<file path="config.mk">
export PLATFORM = asap7
export DESIGN_NAME = writeback_regfile_flat
export DESIGN_NICKNAME = d
export VERILOG_FILES = /design/src/rtl/writeback_regfile_if.sv /design/src/rtl/writeback_regfile.sv /design/src/flat_wrapper.sv
export SDC_FILE = /design/constraint.sdc
export NUM_CORES = 1
export LEC_CHECK = 0
export BUFFER_PORTS_ARGS = -buffer_cell BUFx2_ASAP7_75t_R
export CAP_MARGIN = 20
export CELL_PAD_IN_SITES_DETAIL_PLACEMENT = 0
export CELL_PAD_IN_SITES_GLOBAL_PLACEMENT = 1
export CORE_ASPECT_RATIO = 2
export CORE_MARGIN = 0.5
export CORE_UTILIZATION = 48
export CORNER = WC
export DETAILED_ROUTE_END_ITERATION = 7
export PLACE_DENSITY = 0.89
export RECOVER_POWER = 100
export REMOVE_ABC_BUFFERS = 1
export SYNTH_ARGS = -nofsm -noshare
export SYNTH_HDL_FRONTEND = slang
export SYNTH_SLANG_ARGS = --single-unit
</file>
<file path="constraint.sdc">
# times in ps, capacitances in fF
create_clock -name clk -period 1110 [get_ports clk]
set_input_delay 222 -clock clk [delete_from_list [all_inputs] [get_ports clk]]
set_output_delay 222 -clock clk [all_outputs]
set_load 1 [all_outputs]
</file>
<file path="src/rtl/writeback_regfile_if.sv">
// writeback_regfile_if: MEM/WB writeback inputs and register-read outputs.
interface writeback_regfile_if #(parameter int CNT_W = 16) ();
    logic [15:0] MemData, Imm970s, PCImmInc, ALUOut, PCInc, RFOut2, IR;
    logic [2:0] WriteAdd, R7WriteSelect, RdAdd1, RdAdd2;
    logic [1:0] RegWriteSelect, CCR, CCROut;
    logic WriteRF, WriteR7, CCRWrite;
    logic [15:0] RdData1, RdData2, R7Out;
    logic [CNT_W-1:0] RetireCount;
    modport master(
        output MemData, Imm970s, PCImmInc, ALUOut, PCInc, RFOut2, IR, WriteAdd, R7WriteSelect,
               RdAdd1, RdAdd2, RegWriteSelect, CCR, WriteRF, WriteR7, CCRWrite,
        input  RdData1, RdData2, R7Out, CCROut, RetireCount
    );
    modport slave(
        input  MemData, Imm970s, PCImmInc, ALUOut, PCInc, RFOut2, IR, WriteAdd, R7WriteSelect,
               RdAdd1, RdAdd2, RegWriteSelect, CCR, WriteRF, WriteR7, CCRWrite,
        output RdData1, RdData2, R7Out, CCROut, RetireCount
    );
endinterface

</file>
<file path="src/rtl/writeback_regfile.sv">
// writeback_regfile: 8x16 register file, CCR and retire counter with write-through read bypass.
module writeback_regfile #(
    parameter logic [15:0] NOP_IR = 16'hF000,
    parameter int CNT_W = 16
) (
    input logic clk,
    input logic reset,
    writeback_regfile_if.slave wb
);
    logic [15:0] regs [8];
    logic [1:0] ccrReg;
    logic [CNT_W-1:0] retireCnt;
    logic [15:0] rfData, r7Data;
    logic live, rfWe, r7We, ccrWe;
    assign live = !reset && wb.IR != NOP_IR;
    assign rfData = wb.RegWriteSelect == 2'd0 ? wb.ALUOut :
                    wb.RegWriteSelect == 2'd1 ? wb.MemData :
                    wb.RegWriteSelect == 2'd2 ? wb.PCInc : wb.Imm970s;
    assign r7Data = wb.R7WriteSelect == 3'd0 ? wb.ALUOut :
                    wb.R7WriteSelect == 3'd1 ? wb.MemData :
                    wb.R7WriteSelect == 3'd2 ? wb.PCInc :
                    wb.R7WriteSelect == 3'd3 ? wb.Imm970s :
                    wb.R7WriteSelect == 3'd4 ? wb.PCImmInc :
                    wb.R7WriteSelect == 3'd5 ? wb.RFOut2 : 16'h0000;
    // reserved R7 selects (11x) suppress the R7 write entirely
    assign rfWe = live && wb.WriteRF;
    assign r7We = live && wb.WriteR7 && wb.R7WriteSelect[2:1] != 2'b11;
    assign ccrWe = live && wb.CCRWrite;
    // bypass priority mirrors commit order: R7 path over RF path over stored value
    assign wb.RdData1 = r7We && wb.RdAdd1 == 3'd7 ? r7Data :
                        rfWe && wb.RdAdd1 == wb.WriteAdd ? rfData : regs[wb.RdAdd1];
    assign wb.RdData2 = r7We && wb.RdAdd2 == 3'd7 ? r7Data :
                        rfWe && wb.RdAdd2 == wb.WriteAdd ? rfData : regs[wb.RdAdd2];
    assign wb.R7Out = r7We ? r7Data : rfWe && wb.WriteAdd == 3'd7 ? rfData : regs[7];
    assign wb.CCROut = ccrWe ? wb.CCR : ccrReg;
    assign wb.RetireCount = retireCnt;
    always_ff @(posedge clk) begin
        if (reset) begin
            for (int i = 0; i < 8; i++) regs[i] <= 16'h0000;
            ccrReg <= 2'b00;
            retireCnt <= '0;
        end else begin
            if (rfWe) regs[wb.WriteAdd] <= rfData;
            if (r7We) regs[7] <= r7Data;
            if (ccrWe) ccrReg <= wb.CCR;
            if (live) retireCnt <= retireCnt + CNT_W'(1);
        end
    end
endmodule

</file>
<file path="src/flat_wrapper.sv">
// flat-port wrapper written by rule: the top's interface ports become plain ports
module writeback_regfile_flat 
#(
    parameter logic [15:0] NOP_IR = 16'hF000,
    parameter int CNT_W = 16
)
  (clk, reset, wb_MemData, wb_Imm970s, wb_PCImmInc, wb_ALUOut, wb_PCInc, wb_RFOut2, wb_IR, wb_WriteAdd, wb_R7WriteSelect, wb_RdAdd1, wb_RdAdd2, wb_RegWriteSelect, wb_CCR, wb_WriteRF, wb_WriteR7, wb_CCRWrite, wb_RdData1, wb_RdData2, wb_R7Out, wb_CCROut, wb_RetireCount);
  writeback_regfile_if #(.CNT_W(CNT_W)) wb_i ();
  input logic clk;
  input logic reset;
  input wire logic [$bits(wb_i.MemData)-1:0] wb_MemData;
  input wire logic [$bits(wb_i.Imm970s)-1:0] wb_Imm970s;
  input wire logic [$bits(wb_i.PCImmInc)-1:0] wb_PCImmInc;
  input wire logic [$bits(wb_i.ALUOut)-1:0] wb_ALUOut;
  input wire logic [$bits(wb_i.PCInc)-1:0] wb_PCInc;
  input wire logic [$bits(wb_i.RFOut2)-1:0] wb_RFOut2;
  input wire logic [$bits(wb_i.IR)-1:0] wb_IR;
  input wire logic [$bits(wb_i.WriteAdd)-1:0] wb_WriteAdd;
  input wire logic [$bits(wb_i.R7WriteSelect)-1:0] wb_R7WriteSelect;
  input wire logic [$bits(wb_i.RdAdd1)-1:0] wb_RdAdd1;
  input wire logic [$bits(wb_i.RdAdd2)-1:0] wb_RdAdd2;
  input wire logic [$bits(wb_i.RegWriteSelect)-1:0] wb_RegWriteSelect;
  input wire logic [$bits(wb_i.CCR)-1:0] wb_CCR;
  input wire logic [$bits(wb_i.WriteRF)-1:0] wb_WriteRF;
  input wire logic [$bits(wb_i.WriteR7)-1:0] wb_WriteR7;
  input wire logic [$bits(wb_i.CCRWrite)-1:0] wb_CCRWrite;
  output wire logic [$bits(wb_i.RdData1)-1:0] wb_RdData1;
  output wire logic [$bits(wb_i.RdData2)-1:0] wb_RdData2;
  output wire logic [$bits(wb_i.R7Out)-1:0] wb_R7Out;
  output wire logic [$bits(wb_i.CCROut)-1:0] wb_CCROut;
  output wire logic [$bits(wb_i.RetireCount)-1:0] wb_RetireCount;
  assign wb_i.MemData = wb_MemData;
  assign wb_i.Imm970s = wb_Imm970s;
  assign wb_i.PCImmInc = wb_PCImmInc;
  assign wb_i.ALUOut = wb_ALUOut;
  assign wb_i.PCInc = wb_PCInc;
  assign wb_i.RFOut2 = wb_RFOut2;
  assign wb_i.IR = wb_IR;
  assign wb_i.WriteAdd = wb_WriteAdd;
  assign wb_i.R7WriteSelect = wb_R7WriteSelect;
  assign wb_i.RdAdd1 = wb_RdAdd1;
  assign wb_i.RdAdd2 = wb_RdAdd2;
  assign wb_i.RegWriteSelect = wb_RegWriteSelect;
  assign wb_i.CCR = wb_CCR;
  assign wb_i.WriteRF = wb_WriteRF;
  assign wb_i.WriteR7 = wb_WriteR7;
  assign wb_i.CCRWrite = wb_CCRWrite;
  assign wb_RdData1 = wb_i.RdData1;
  assign wb_RdData2 = wb_i.RdData2;
  assign wb_R7Out = wb_i.R7Out;
  assign wb_CCROut = wb_i.CCROut;
  assign wb_RetireCount = wb_i.RetireCount;
  writeback_regfile #(.NOP_IR(NOP_IR), .CNT_W(CNT_W)) u_core (.clk(clk), .reset(reset), .wb(wb_i));
endmodule
</file>
==> results of run 1 <==
## worst reg2reg max path: stages (launching register included)
cell      delay [ps]
DFFHQNx1          99
OR4x1             80
OR5x1             82
OR3x1             57
OR3x1             54
XNOR2x2           47
AND2x2            28
## kinds of logic after synthesis
group	Yosys count	synth area share (%)
compound gates	546	38.9
flops	146	26.9
simple gates	423	24.0
buf+inv	228	9.38
xor+xnor	9	0.912
## placed cells by master, fill, tap and decap left out, types with 3 or more instances in the layout
cell type / n
AO222x2: 30
AND3x1: 23
AO21x1: 228
NOR2x1: 20
AOI22x1: 32
BUFx3: 4
OAI21x1: 119
OR5x1: 6
OA22x2: 64
OR4x1: 11
INVx1: 92
OR3x1: 137
OA21x2: 4
BUFx10: 6
DFFHQNx1: 146
BUFx16f: 16
BUFx2: 217
OA211x2: 18
XNOR2x2: 9
INVx3: 4
OR2x2: 9
BUFx24: 3
AO32x1: 49
AND4x1: 3
NAND2x1: 35
AND2x2: 174
## report_power, final
group          switching [mW]  total [mW]  internal [mW]  leakage, nW
combinational          0.0465      0.0918         0.0435         1750
sequential            0.00326       0.133          0.129          375
clock                  0.0550       0.178          0.123          178
total                   0.105       0.403          0.296         2310
## flip-flops by register name, indices dropped and copies added (netlist names)
register,cells
u_core.ccrReg,2
u_core.wb.RetireCount,16
u_core.regs,128
## metal layers
layer,routed length [um],up-vias
M6,0,0
M7,0,-
M4,586,185
M3,2620,1274
M1,-,5111
M2,1460,7558
M5,223,0
## cell type report
class	count	area, sq um	share of cell area [%]
clock buffer	30	8.18	4.61
timing repair buffer	221	16.4	9.22
tap	188	5.48	3.09
sequential	146	42.6	24.0
inverter	94	4.17	2.35
multi-input combinational	978	101	56.7
clock inverter	2	0.146	0.0822
## stage by stage
stage	hold slack (ps)	instance area (sq um)	cells	util [%]
global placement	97.4	170	1627	52.2
detailed placement	97.6	170	1627	52.2
global route	103	177	1659	54.6
CTS	98.7	178	1659	54.7
finish	99.0	177	1659	54.6
floorplan	94.8	148	1218	-
## path summary, 6_finish.rpt
| check | to | slack, ps | cells after the start |
|---|---|---|---|
| min reg2reg | u_core.regs[3][11] | 99 | 2 |
| max reg2reg | u_core.wb.RetireCount[15] | 641 | 6 |
| min | u_core.regs[3][11] | 99 | 2 |
| max | wb_RdData1[2] | 97 | 8 |
==> impl_metrics.py, run 1 <==
metrics = {
    "run_status": {
        "status": "finished clean",
    },
    "finish": {
        "n_antenna_cell": 0,
        "num-fill-cells": 1736,
        "drive_above_1_share_pct": 38.5,
        "syn_to_final_growth_pct": 12.1,
        "nets": 1591,
    },
    "die": {
        "dieArea_sq_um": 369,
        "die_w_um": 13.8,
        "initial_core_util_pct": 48.7,
        "core_sq_um": 325,
        "row_count": 94,
        "die_h_um": 26.7,
        "io-pin-count": 199,
    },
    "setup_path": {
        "critical_path_class": "input pin to primary output",
        "crit_start": "reset",
        "worstPathArrival_ps": 791,
        "crit_fanout": 39,
        "cp_data_required_time_ps": 888,
        "timing.rr.start": "u_core.wb.RetireCount[2]",
        "max_stage_delay_ps": 140,
        "path_cells": "BUFx2, INVx1, OA211x2, BUFx2, AOI22x1, AO21x1, AO21x1, BUFx2",
        "start_kind": "input pin",
        "worst_setup_path_end_kind": "primary output",
        "slowest_stage": "BUFx2",
        "crit_path_frequent_cell": "BUFx2",
        "crit_buf_inv": 4,
        "crit_family": "buffers and inverters",
    },
    "logic_synthesis": {
        "syn_area_sq_um": 158,
        "yosys.area.top_type": "DFFHQNx1",
        "synth_area_leaders": "DFFHQNx1 27%, AO21x1 13%, AND2x2 9.5%",
        "avgSynthCellArea_sq_um": 0.117,
        "synth_warnings": 1,
        "async_reset_ff_share_pct": 0,
        "synth.distinct_cells": 30,
        "ys_seq_area_share_pct": 26.9,
        "synthCells": 1352,
        "yosysTopAreaCellShare_pct": 26.9,
        "yosysMostFrequentCell": "AO21x1",
        "synth_seq_cells": 146,
        "ys_top_cells_by_count": "228 x AO21x1, 172 x AND2x2, 146 x DFFHQNx1, 137 x OR3x1, 119 x OAI21x1",
        "synthFlopType": "DFFHQNx1",
    },
    "sta": {
        "tightest_slew_ps": 267,
        "hold_viol_final": 0,
        "slew_viol_final": 0,
        "rsz0062_at_grt": "false",
        "fin_crit_sh_pct": 91.3,
        "tns_ps": 0,
        "layout_setup_ws_ps": 96.7,
        "slew_headroom_pct": 16.5,
        "setup_viol": 0,
        "period_minus_slack_ps": 1013,
        "worst_clock_skew_ps": 7.41,
        "max_freq_mhz": 987,
    },
    "routing": {
        "drt_iter0_markers": 361,
        "wirelength_um": 4890,
        "via_count": 14100,
        "drc": 0,
        "routed_via_density": 8.52,
        "wire_per_inst_um": 2.95,
        "antenna_left": 0,
        "first_pass_iters": 4,
    },
    "placement": {
        "gp_congestion": 0.595,
        "hpwl_um": 3520,
        "port_buffers": 198,
        "dp_slack_ps": 167,
    },
    "run": {
        "cap_violations": 0,
    },
    "global_routing": {
        "grt_util_m2_pct": 30.1,
        "grt_use_m3_pct": 35.7,
        "grt_start_max_net_pins": 76,
        "track_usage_pct": 15.8,
        "grt_pass1_vias": 12900,
        "grt_overflow": 0,
        "busiest_layer": "M3",
        "grt_pass1_wl_um": 7170,
        "m4_usage_pct": 4.85,
    },
    "clocking": {
        "clock_tree.root_cell": "BUFx8",
        "cts_tree": "built",
        "cts_buffer_depth": 2,
        "clk_pin_slew_ps": 19,
        "cts.sinks": 146,
        "cts_resized": 0,
        "htreeDepth": 4,
        "cts_buffers": 17,
        "post-cts-setup-buffers": 0,
        "clk_latency_ps": 114,
        "postCtsHoldBufs": 0,
    },
    "pwr": {
        "p_leak_nw": 2310,
        "p_total_uw": 403,
        "p_per_area_nw_per_um2": 2270,
        "ir_drop_v": 0.00113,
    },
    "hold_path": {
        "min_from": "u_core.regs[3][11]",
        "min-delay-path-class": "flip-flop to flip-flop",
    },
}
Note: power is estimated with default switching activity, not from simulation.
==> inputs of run 2 (changes only) <==
--- a/config.mk
+++ b/config.mk
@@ -9,7 +9,7 @@
 export CAP_MARGIN = 20
 export CELL_PAD_IN_SITES_DETAIL_PLACEMENT = 0
 export CELL_PAD_IN_SITES_GLOBAL_PLACEMENT = 1
-export CORE_ASPECT_RATIO = 2
+export CORE_ASPECT_RATIO = 1.5
 export CORE_MARGIN = 0.5
 export CORE_UTILIZATION = 48
 export CORNER = WC
==> run 2 against run 1 <==
  * Combinational power shrank 2%
  * Critical endpoint is now wb_RdData1[14]
  * Cell area fell by 0.62%
  * Clock skew is 2.5 ps higher
  * Global-route usage is 1.6 points lower
  * Clock power fell by 5%
  * Count of clock-buffer cells in the layout down 9
  * Register-to-register slack barely moved
  * Critical path type unchanged
  * Power is 2.6% lower
  * Final cell count is 1.6% lower
  * First-iteration DRC count up 6.1%
  * Hold slack got worse by 0.80 ps
  * Largest cell class unchanged
  * Via count is 2.8% lower
==> impl_metrics.py, run 2 (same netlist as run 1, synthesis figures left out) <==
metrics = {
    "finish": {
        "seq_area_sq_um": 42.6,
        "final_cell_mix": "228 x AO21x1, 212 x BUFx2, 172 x AND2x2",
        "final_common_cell": "AO21x1",
        "nets": 1588,
        "n_antenna_cell": 0,
        "multiInputGateArea_sq_um": 101,
        "regMostFlops": "u_core.regs",
        "stdcell_area_sq_um": 176,
        "largest_register_ffs": 128,
        "drive_above_1_share_pct": 38.6,
        "syn_to_final_growth_pct": 11.4,
        "num-fill-cells": 1756,
    },
    "sta": {
        "tns_ps": 0,
        "setup_viol": 0,
        "whs_ps": 98.2,
        "tightest_slew_ps": 278,
        "period_minus_slack_ps": 1045,
        "worst_clock_skew_ps": 9.86,
        "slew_headroom_pct": 13.3,
        "hold_viol_final": 0,
        "max_freq_mhz": 957,
        "fin_crit_sh_pct": 94.2,
        "rsz0062_at_grt": "false",
        "slew_viol_final": 0,
    },
    "clocking": {
        "cts_resized": 0,
        "cts.sinks": 146,
        "post-cts-setup-buffers": 0,
        "cts_buffer_depth": 2,
        "postCtsHoldBufs": 0,
        "cts_tree": "built",
        "clock_tree.root_cell": "BUFx8",
        "clk_latency_ps": 117,
        "htreeDepth": 4,
        "clk_pin_slew_ps": 19,
        "cts_buffers": 17,
    },
    "die": {
        "dieArea_sq_um": 368,
        "row_count": 82,
        "initial_core_util_pct": 48.5,
        "die_w_um": 15.8,
        "die_h_um": 23.2,
        "io-pin-count": 199,
        "core_sq_um": 326,
    },
    "pwr": {
        "internal_power_uw": 282,
        "combPwrFrac_pct": 23.0,
        "seq_power_share_pct": 33.9,
        "swShare_pct": 27.6,
        "p_per_area_nw_per_um2": 2230,
        "p_switching_uw": 109,
        "p_leak_nw": 2300,
        "clkPwrFrac_pct": 43.1,
        "ir_drop_v": 0.00124,
    },
    "placement": {
        "gp_congestion": 0.596,
        "port_buffers": 198,
        "hpwl_um": 3160,
        "dpl-instance-area_sq_um": 169,
    },
    "global_routing": {
        "grt_util_m2_pct": 30.7,
        "grt_pass1_vias": 12600,
        "grt_pass1_wl_um": 6620,
        "grt_use_m3_pct": 29.8,
        "grt_overflow": 0,
        "busiest_layer": "M2",
        "m4_usage_pct": 5.07,
        "track_usage_pct": 14.2,
        "grt_start_max_net_pins": 65,
    },
    "setup_path": {
        "worstPathArrival_ps": 823,
        "start_kind": "input pin",
        "critical_path_class": "input pin to primary output",
        "cp_data_required_time_ps": 888,
        "crit_fanout": 31,
        "worst_setup_path_end_kind": "primary output",
        "worst-r2r-setup-slack_ps": 642,
    },
    "hold_path": {
        "min-delay-path-class": "flip-flop to flip-flop",
    },
    "routing": {
        "wire_per_inst_um": 2.65,
        "via_count": 13700,
        "first_pass_iters": 4,
        "drt_iter0_markers": 383,
        "wirelength_um": 4330,
        "antenna_left": 0,
        "drc": 0,
        "routed_via_density": 8.42,
    },
    "run_status": {
        "status": "finished clean",
    },
    "run": {
        "cap_violations": 0,
    },
}
## run 2: stage by stage
step           utilization [%]  instances  worst slack, ps  total power [mW]
2_1_floorplan                -       1218              218             0.198
3_3_place_gp              51.6       1600             95.9             0.226
3_5_place_dp              51.6       1600             97.5             0.226
4_1_cts                   54.0       1632             94.9             0.392
5_1_grt                   54.0       1632             51.6             0.401
6_report                  54.0       1632             64.8             0.393
## run 2: area by class of cell
type | instances | area share, %
clock buffer | 21 | 3.87
multi-input combinational | 978 | 57.2
sequential | 146 | 24.1
clock inverter | 11 | 0.587
tap | 164 | 2.71
timing repair buffer | 218 | 9.13
inverter | 94 | 2.36
## run 2: metal layers
layer	wire [um]	vias up
M7	0	-
M6	0	0
M5	125	0
M4	537	150
M3	2210	1157
M2	1450	7324
M1	-	5105
## run 2: path summary, 6_finish.rpt
check,start,end,depth (start not counted)
worst max-delay path,reset,wb_RdData1[14],8
worst max register to register,u_core.wb.RetireCount[2],u_core.wb.RetireCount[15],6
worst min register to register,u_core.regs[5][5],u_core.regs[5][5],2
worst min-delay path,u_core.regs[5][5],u_core.regs[5][5],2
## run 2: critical path, cell delays in order
cell	delay [ps]
BUFx3	57
INVx1	115
OA211x2	96
BUFx2	142
AOI22x1	48
AO21x1	43
AO21x1	31
BUFx2	31
## run 2: power by group through the flow
stage | logic [mW] | clock network [mW] | registers (mW)
finish | 0.0904 | 0.169 | 0.133
global route | 0.0939 | 0.174 | 0.133
detailed placement | 0.0893 | 0 | 0.137
CTS | 0.0897 | 0.170 | 0.133
floorplan | 0.0617 | 0 | 0.136
global placement | 0.0891 | 0 | 0.136
==> inputs of run 3 (changes only) <==
--- a/config.mk
+++ b/config.mk
@@ -5,16 +5,16 @@
 export SDC_FILE = /design/constraint.sdc
 export NUM_CORES = 1
 export LEC_CHECK = 0
-export BUFFER_PORTS_ARGS = -buffer_cell BUFx2_ASAP7_75t_R
 export CAP_MARGIN = 20
 export CELL_PAD_IN_SITES_DETAIL_PLACEMENT = 0
 export CELL_PAD_IN_SITES_GLOBAL_PLACEMENT = 1
 export CORE_ASPECT_RATIO = 1.5
 export CORE_MARGIN = 0.5
-export CORE_UTILIZATION = 48
+export CORE_UTILIZATION = 54
 export CORNER = WC
 export DETAILED_ROUTE_END_ITERATION = 7
-export PLACE_DENSITY = 0.89
+export DONT_BUFFER_PORTS = 1
+export PLACE_DENSITY = 0.9
 export RECOVER_POWER = 100
 export REMOVE_ABC_BUFFERS = 1
 export SYNTH_ARGS = -nofsm -noshare
==> constraint.sdc (replaced) <==
# times in ps, capacitances in fF
create_clock -name clk -period 1110 [get_ports clk]
set_input_delay 222 -clock clk [delete_from_list [all_inputs] [get_ports clk]]
set_output_delay 222 -clock clk [all_outputs]
set_load 10 [all_outputs]
==> run 3 against run 2 <==
  * Clock skew is 3.4 ps lower
  * Count of clock-buffer cells in the layout rose by 7
  * Final cell count fell by 13%
  * Via count decreased by 3.8%
  * Register-to-register slack got worse by 14 ps
==> impl_metrics.py, run 3 (same netlist as run 1, synthesis figures left out) <==
metrics = {
    "sta": {
        "tns_ps": 0,
        "slew_headroom_pct": 8.18,
        "rsz0062_at_grt": "false",
        "hold_viol_final": 0,
        "setup_viol": 0,
        "period_minus_slack_ps": 987,
        "fin_crit_sh_pct": 88.9,
        "tightest_slew_ps": 294,
        "worst_clock_skew_ps": 6.50,
        "slew_viol_final": 0,
        "max_freq_mhz": 1010,
    },
    "setup_path": {
        "critical_path_class": "input pin to primary output",
        "slowest_stage": "AND4x1",
        "crit_fanout": 31,
        "start_kind": "input pin",
        "worst_setup_path_end_kind": "primary output",
        "cp_data_required_time_ps": 888,
        "path_cells": "OR4x1, OR5x1, OA21x2, AND4x1, AO32x1, AO21x1",
        "max_stage_delay_ps": 130,
        "worstPathArrival_ps": 765,
    },
    "finish": {
        "nets": 1384,
        "drive_above_1_share_pct": 28.3,
        "largest_register_ffs": 128,
        "regMostFlops": "u_core.regs",
        "seq_area_sq_um": 42.6,
        "syn_to_final_growth_pct": 0.267,
        "n_antenna_cell": 0,
        "stdcell_area_sq_um": 159,
        "multiInputGateArea_sq_um": 101,
        "final_cell_mix": "228 x AO21x1, 174 x AND2x2, 146 x DFFHQNx1",
        "final_common_cell": "AO21x1",
        "num-fill-cells": 1566,
    },
    "routing": {
        "drc": 0,
        "wire_per_inst_um": 3.02,
        "wirelength_um": 4280,
        "via_count": 13200,
        "antenna_left": 0,
        "drt_iter0_markers": 293,
        "routed_via_density": 9.33,
        "first_pass_iters": 4,
    },
    "hold_path": {
        "min-delay-path-class": "flip-flop to flip-flop",
    },
    "pwr": {
        "seq_power_share_pct": 37.3,
        "p_per_area_nw_per_um2": 2240,
        "combPwrFrac_pct": 25.5,
        "swShare_pct": 30.1,
        "ir_drop_v": 0.000912,
        "p_switching_uw": 107,
        "clkPwrFrac_pct": 37.1,
        "p_leak_nw": 2000,
        "internal_power_uw": 246,
    },
    "global_routing": {
        "grt_pass1_vias": 11800,
        "grt_overflow": 0,
        "grt_pass1_wl_um": 6350,
        "grt_start_max_net_pins": 114,
        "track_usage_pct": 15.3,
    },
    "die": {
        "die_w_um": 15.0,
        "die_h_um": 22.0,
        "io-pin-count": 199,
        "row_count": 77,
        "core_sq_um": 290,
        "dieArea_sq_um": 329,
        "initial_core_util_pct": 54.7,
    },
    "clocking": {
        "clk_pin_slew_ps": 23,
        "cts_resized": 0,
        "cts.sinks": 146,
        "clk_latency_ps": 127,
        "cts_buffers": 17,
        "clock_tree.root_cell": "BUFx4",
        "htreeDepth": 4,
        "cts_buffer_depth": 2,
        "post-cts-setup-buffers": 0,
        "cts_tree": "built",
        "postCtsHoldBufs": 0,
    },
    "placement": {
        "port_buffers": 0,
        "gp_congestion": 0.639,
        "hpwl_um": 3030,
        "dpl-instance-area_sq_um": 153,
    },
    "run": {
        "cap_violations": 0,
    },
    "run_status": {
        "status": "finished clean",
    },
}
run 3: layer usage:
metal / global-route usage (%) / vias up / wire (um)
M1: - / 4696 / -
M2: 31.8 / 7000 / 1330
M3: 32.6 / 1300 / 2180
M4: 4.50 / 219 / 568
M5: 5.38 / 0 / 204
M6: 0 / 0 / 0
M7: 0 / - / 0
run 3: worst paths after layout:
kind,start,endpoint,slack (ps),cells past startpoint
max reg2reg,u_core.wb.RetireCount[5],u_core.wb.RetireCount[15],628,6
max,wb_IR[8],wb_R7Out[0],123,6
min reg2reg,u_core.regs[3][7],u_core.regs[3][7],100,2
min,u_core.regs[3][7],u_core.regs[3][7],100,2
run 3: power groups by stage:
stage,Sequential (mW),Clock (mW),Combinational (mW)
2_1_floorplan,0.136,0,0.0804
3_3_place_gp,0.136,0,0.0893
3_5_place_dp,0.137,0,0.0896
4_1_cts,0.132,0.132,0.0899
5_1_grt,0.133,0.136,0.0928
6_report,0.132,0.132,0.0907
run 3: critical path, delay by kind of cell:
kind	cells	cell delay (ps)
AOI/OAI and AO/OA	3	258
and+or+nand+nor	3	273
run 3: cell type report:
| class | instances | area share, % |
|---|---|---|
| Multi-Input combinational cell | 978 | 63.3 |
| Sequential cell | 146 | 26.8 |
| Clock buffer | 28 | 3.55 |
| Tap cell | 154 | 2.83 |
| Inverter | 94 | 2.61 |
| Timing Repair Buffer | 14 | 0.698 |
| Clock inverter | 3 | 0.156 |
run 3: stage by stage:
step / hold slack [ps] / worst slack (ps) / total power [mW] / utilization, % / cells
finish: 99.5 / 123 / 0.355 / 54.8 / 1417
detailed placement: 98.2 / 162 / 0.226 / 52.9 / 1386
floorplan: 94.8 / 160 / 0.216 / - / 1218
global route: 103 / 111 / 0.362 / 54.8 / 1417
global placement: 97.2 / 166 / 0.226 / 52.9 / 1386
CTS: 99.3 / 161 / 0.354 / 54.9 / 1417
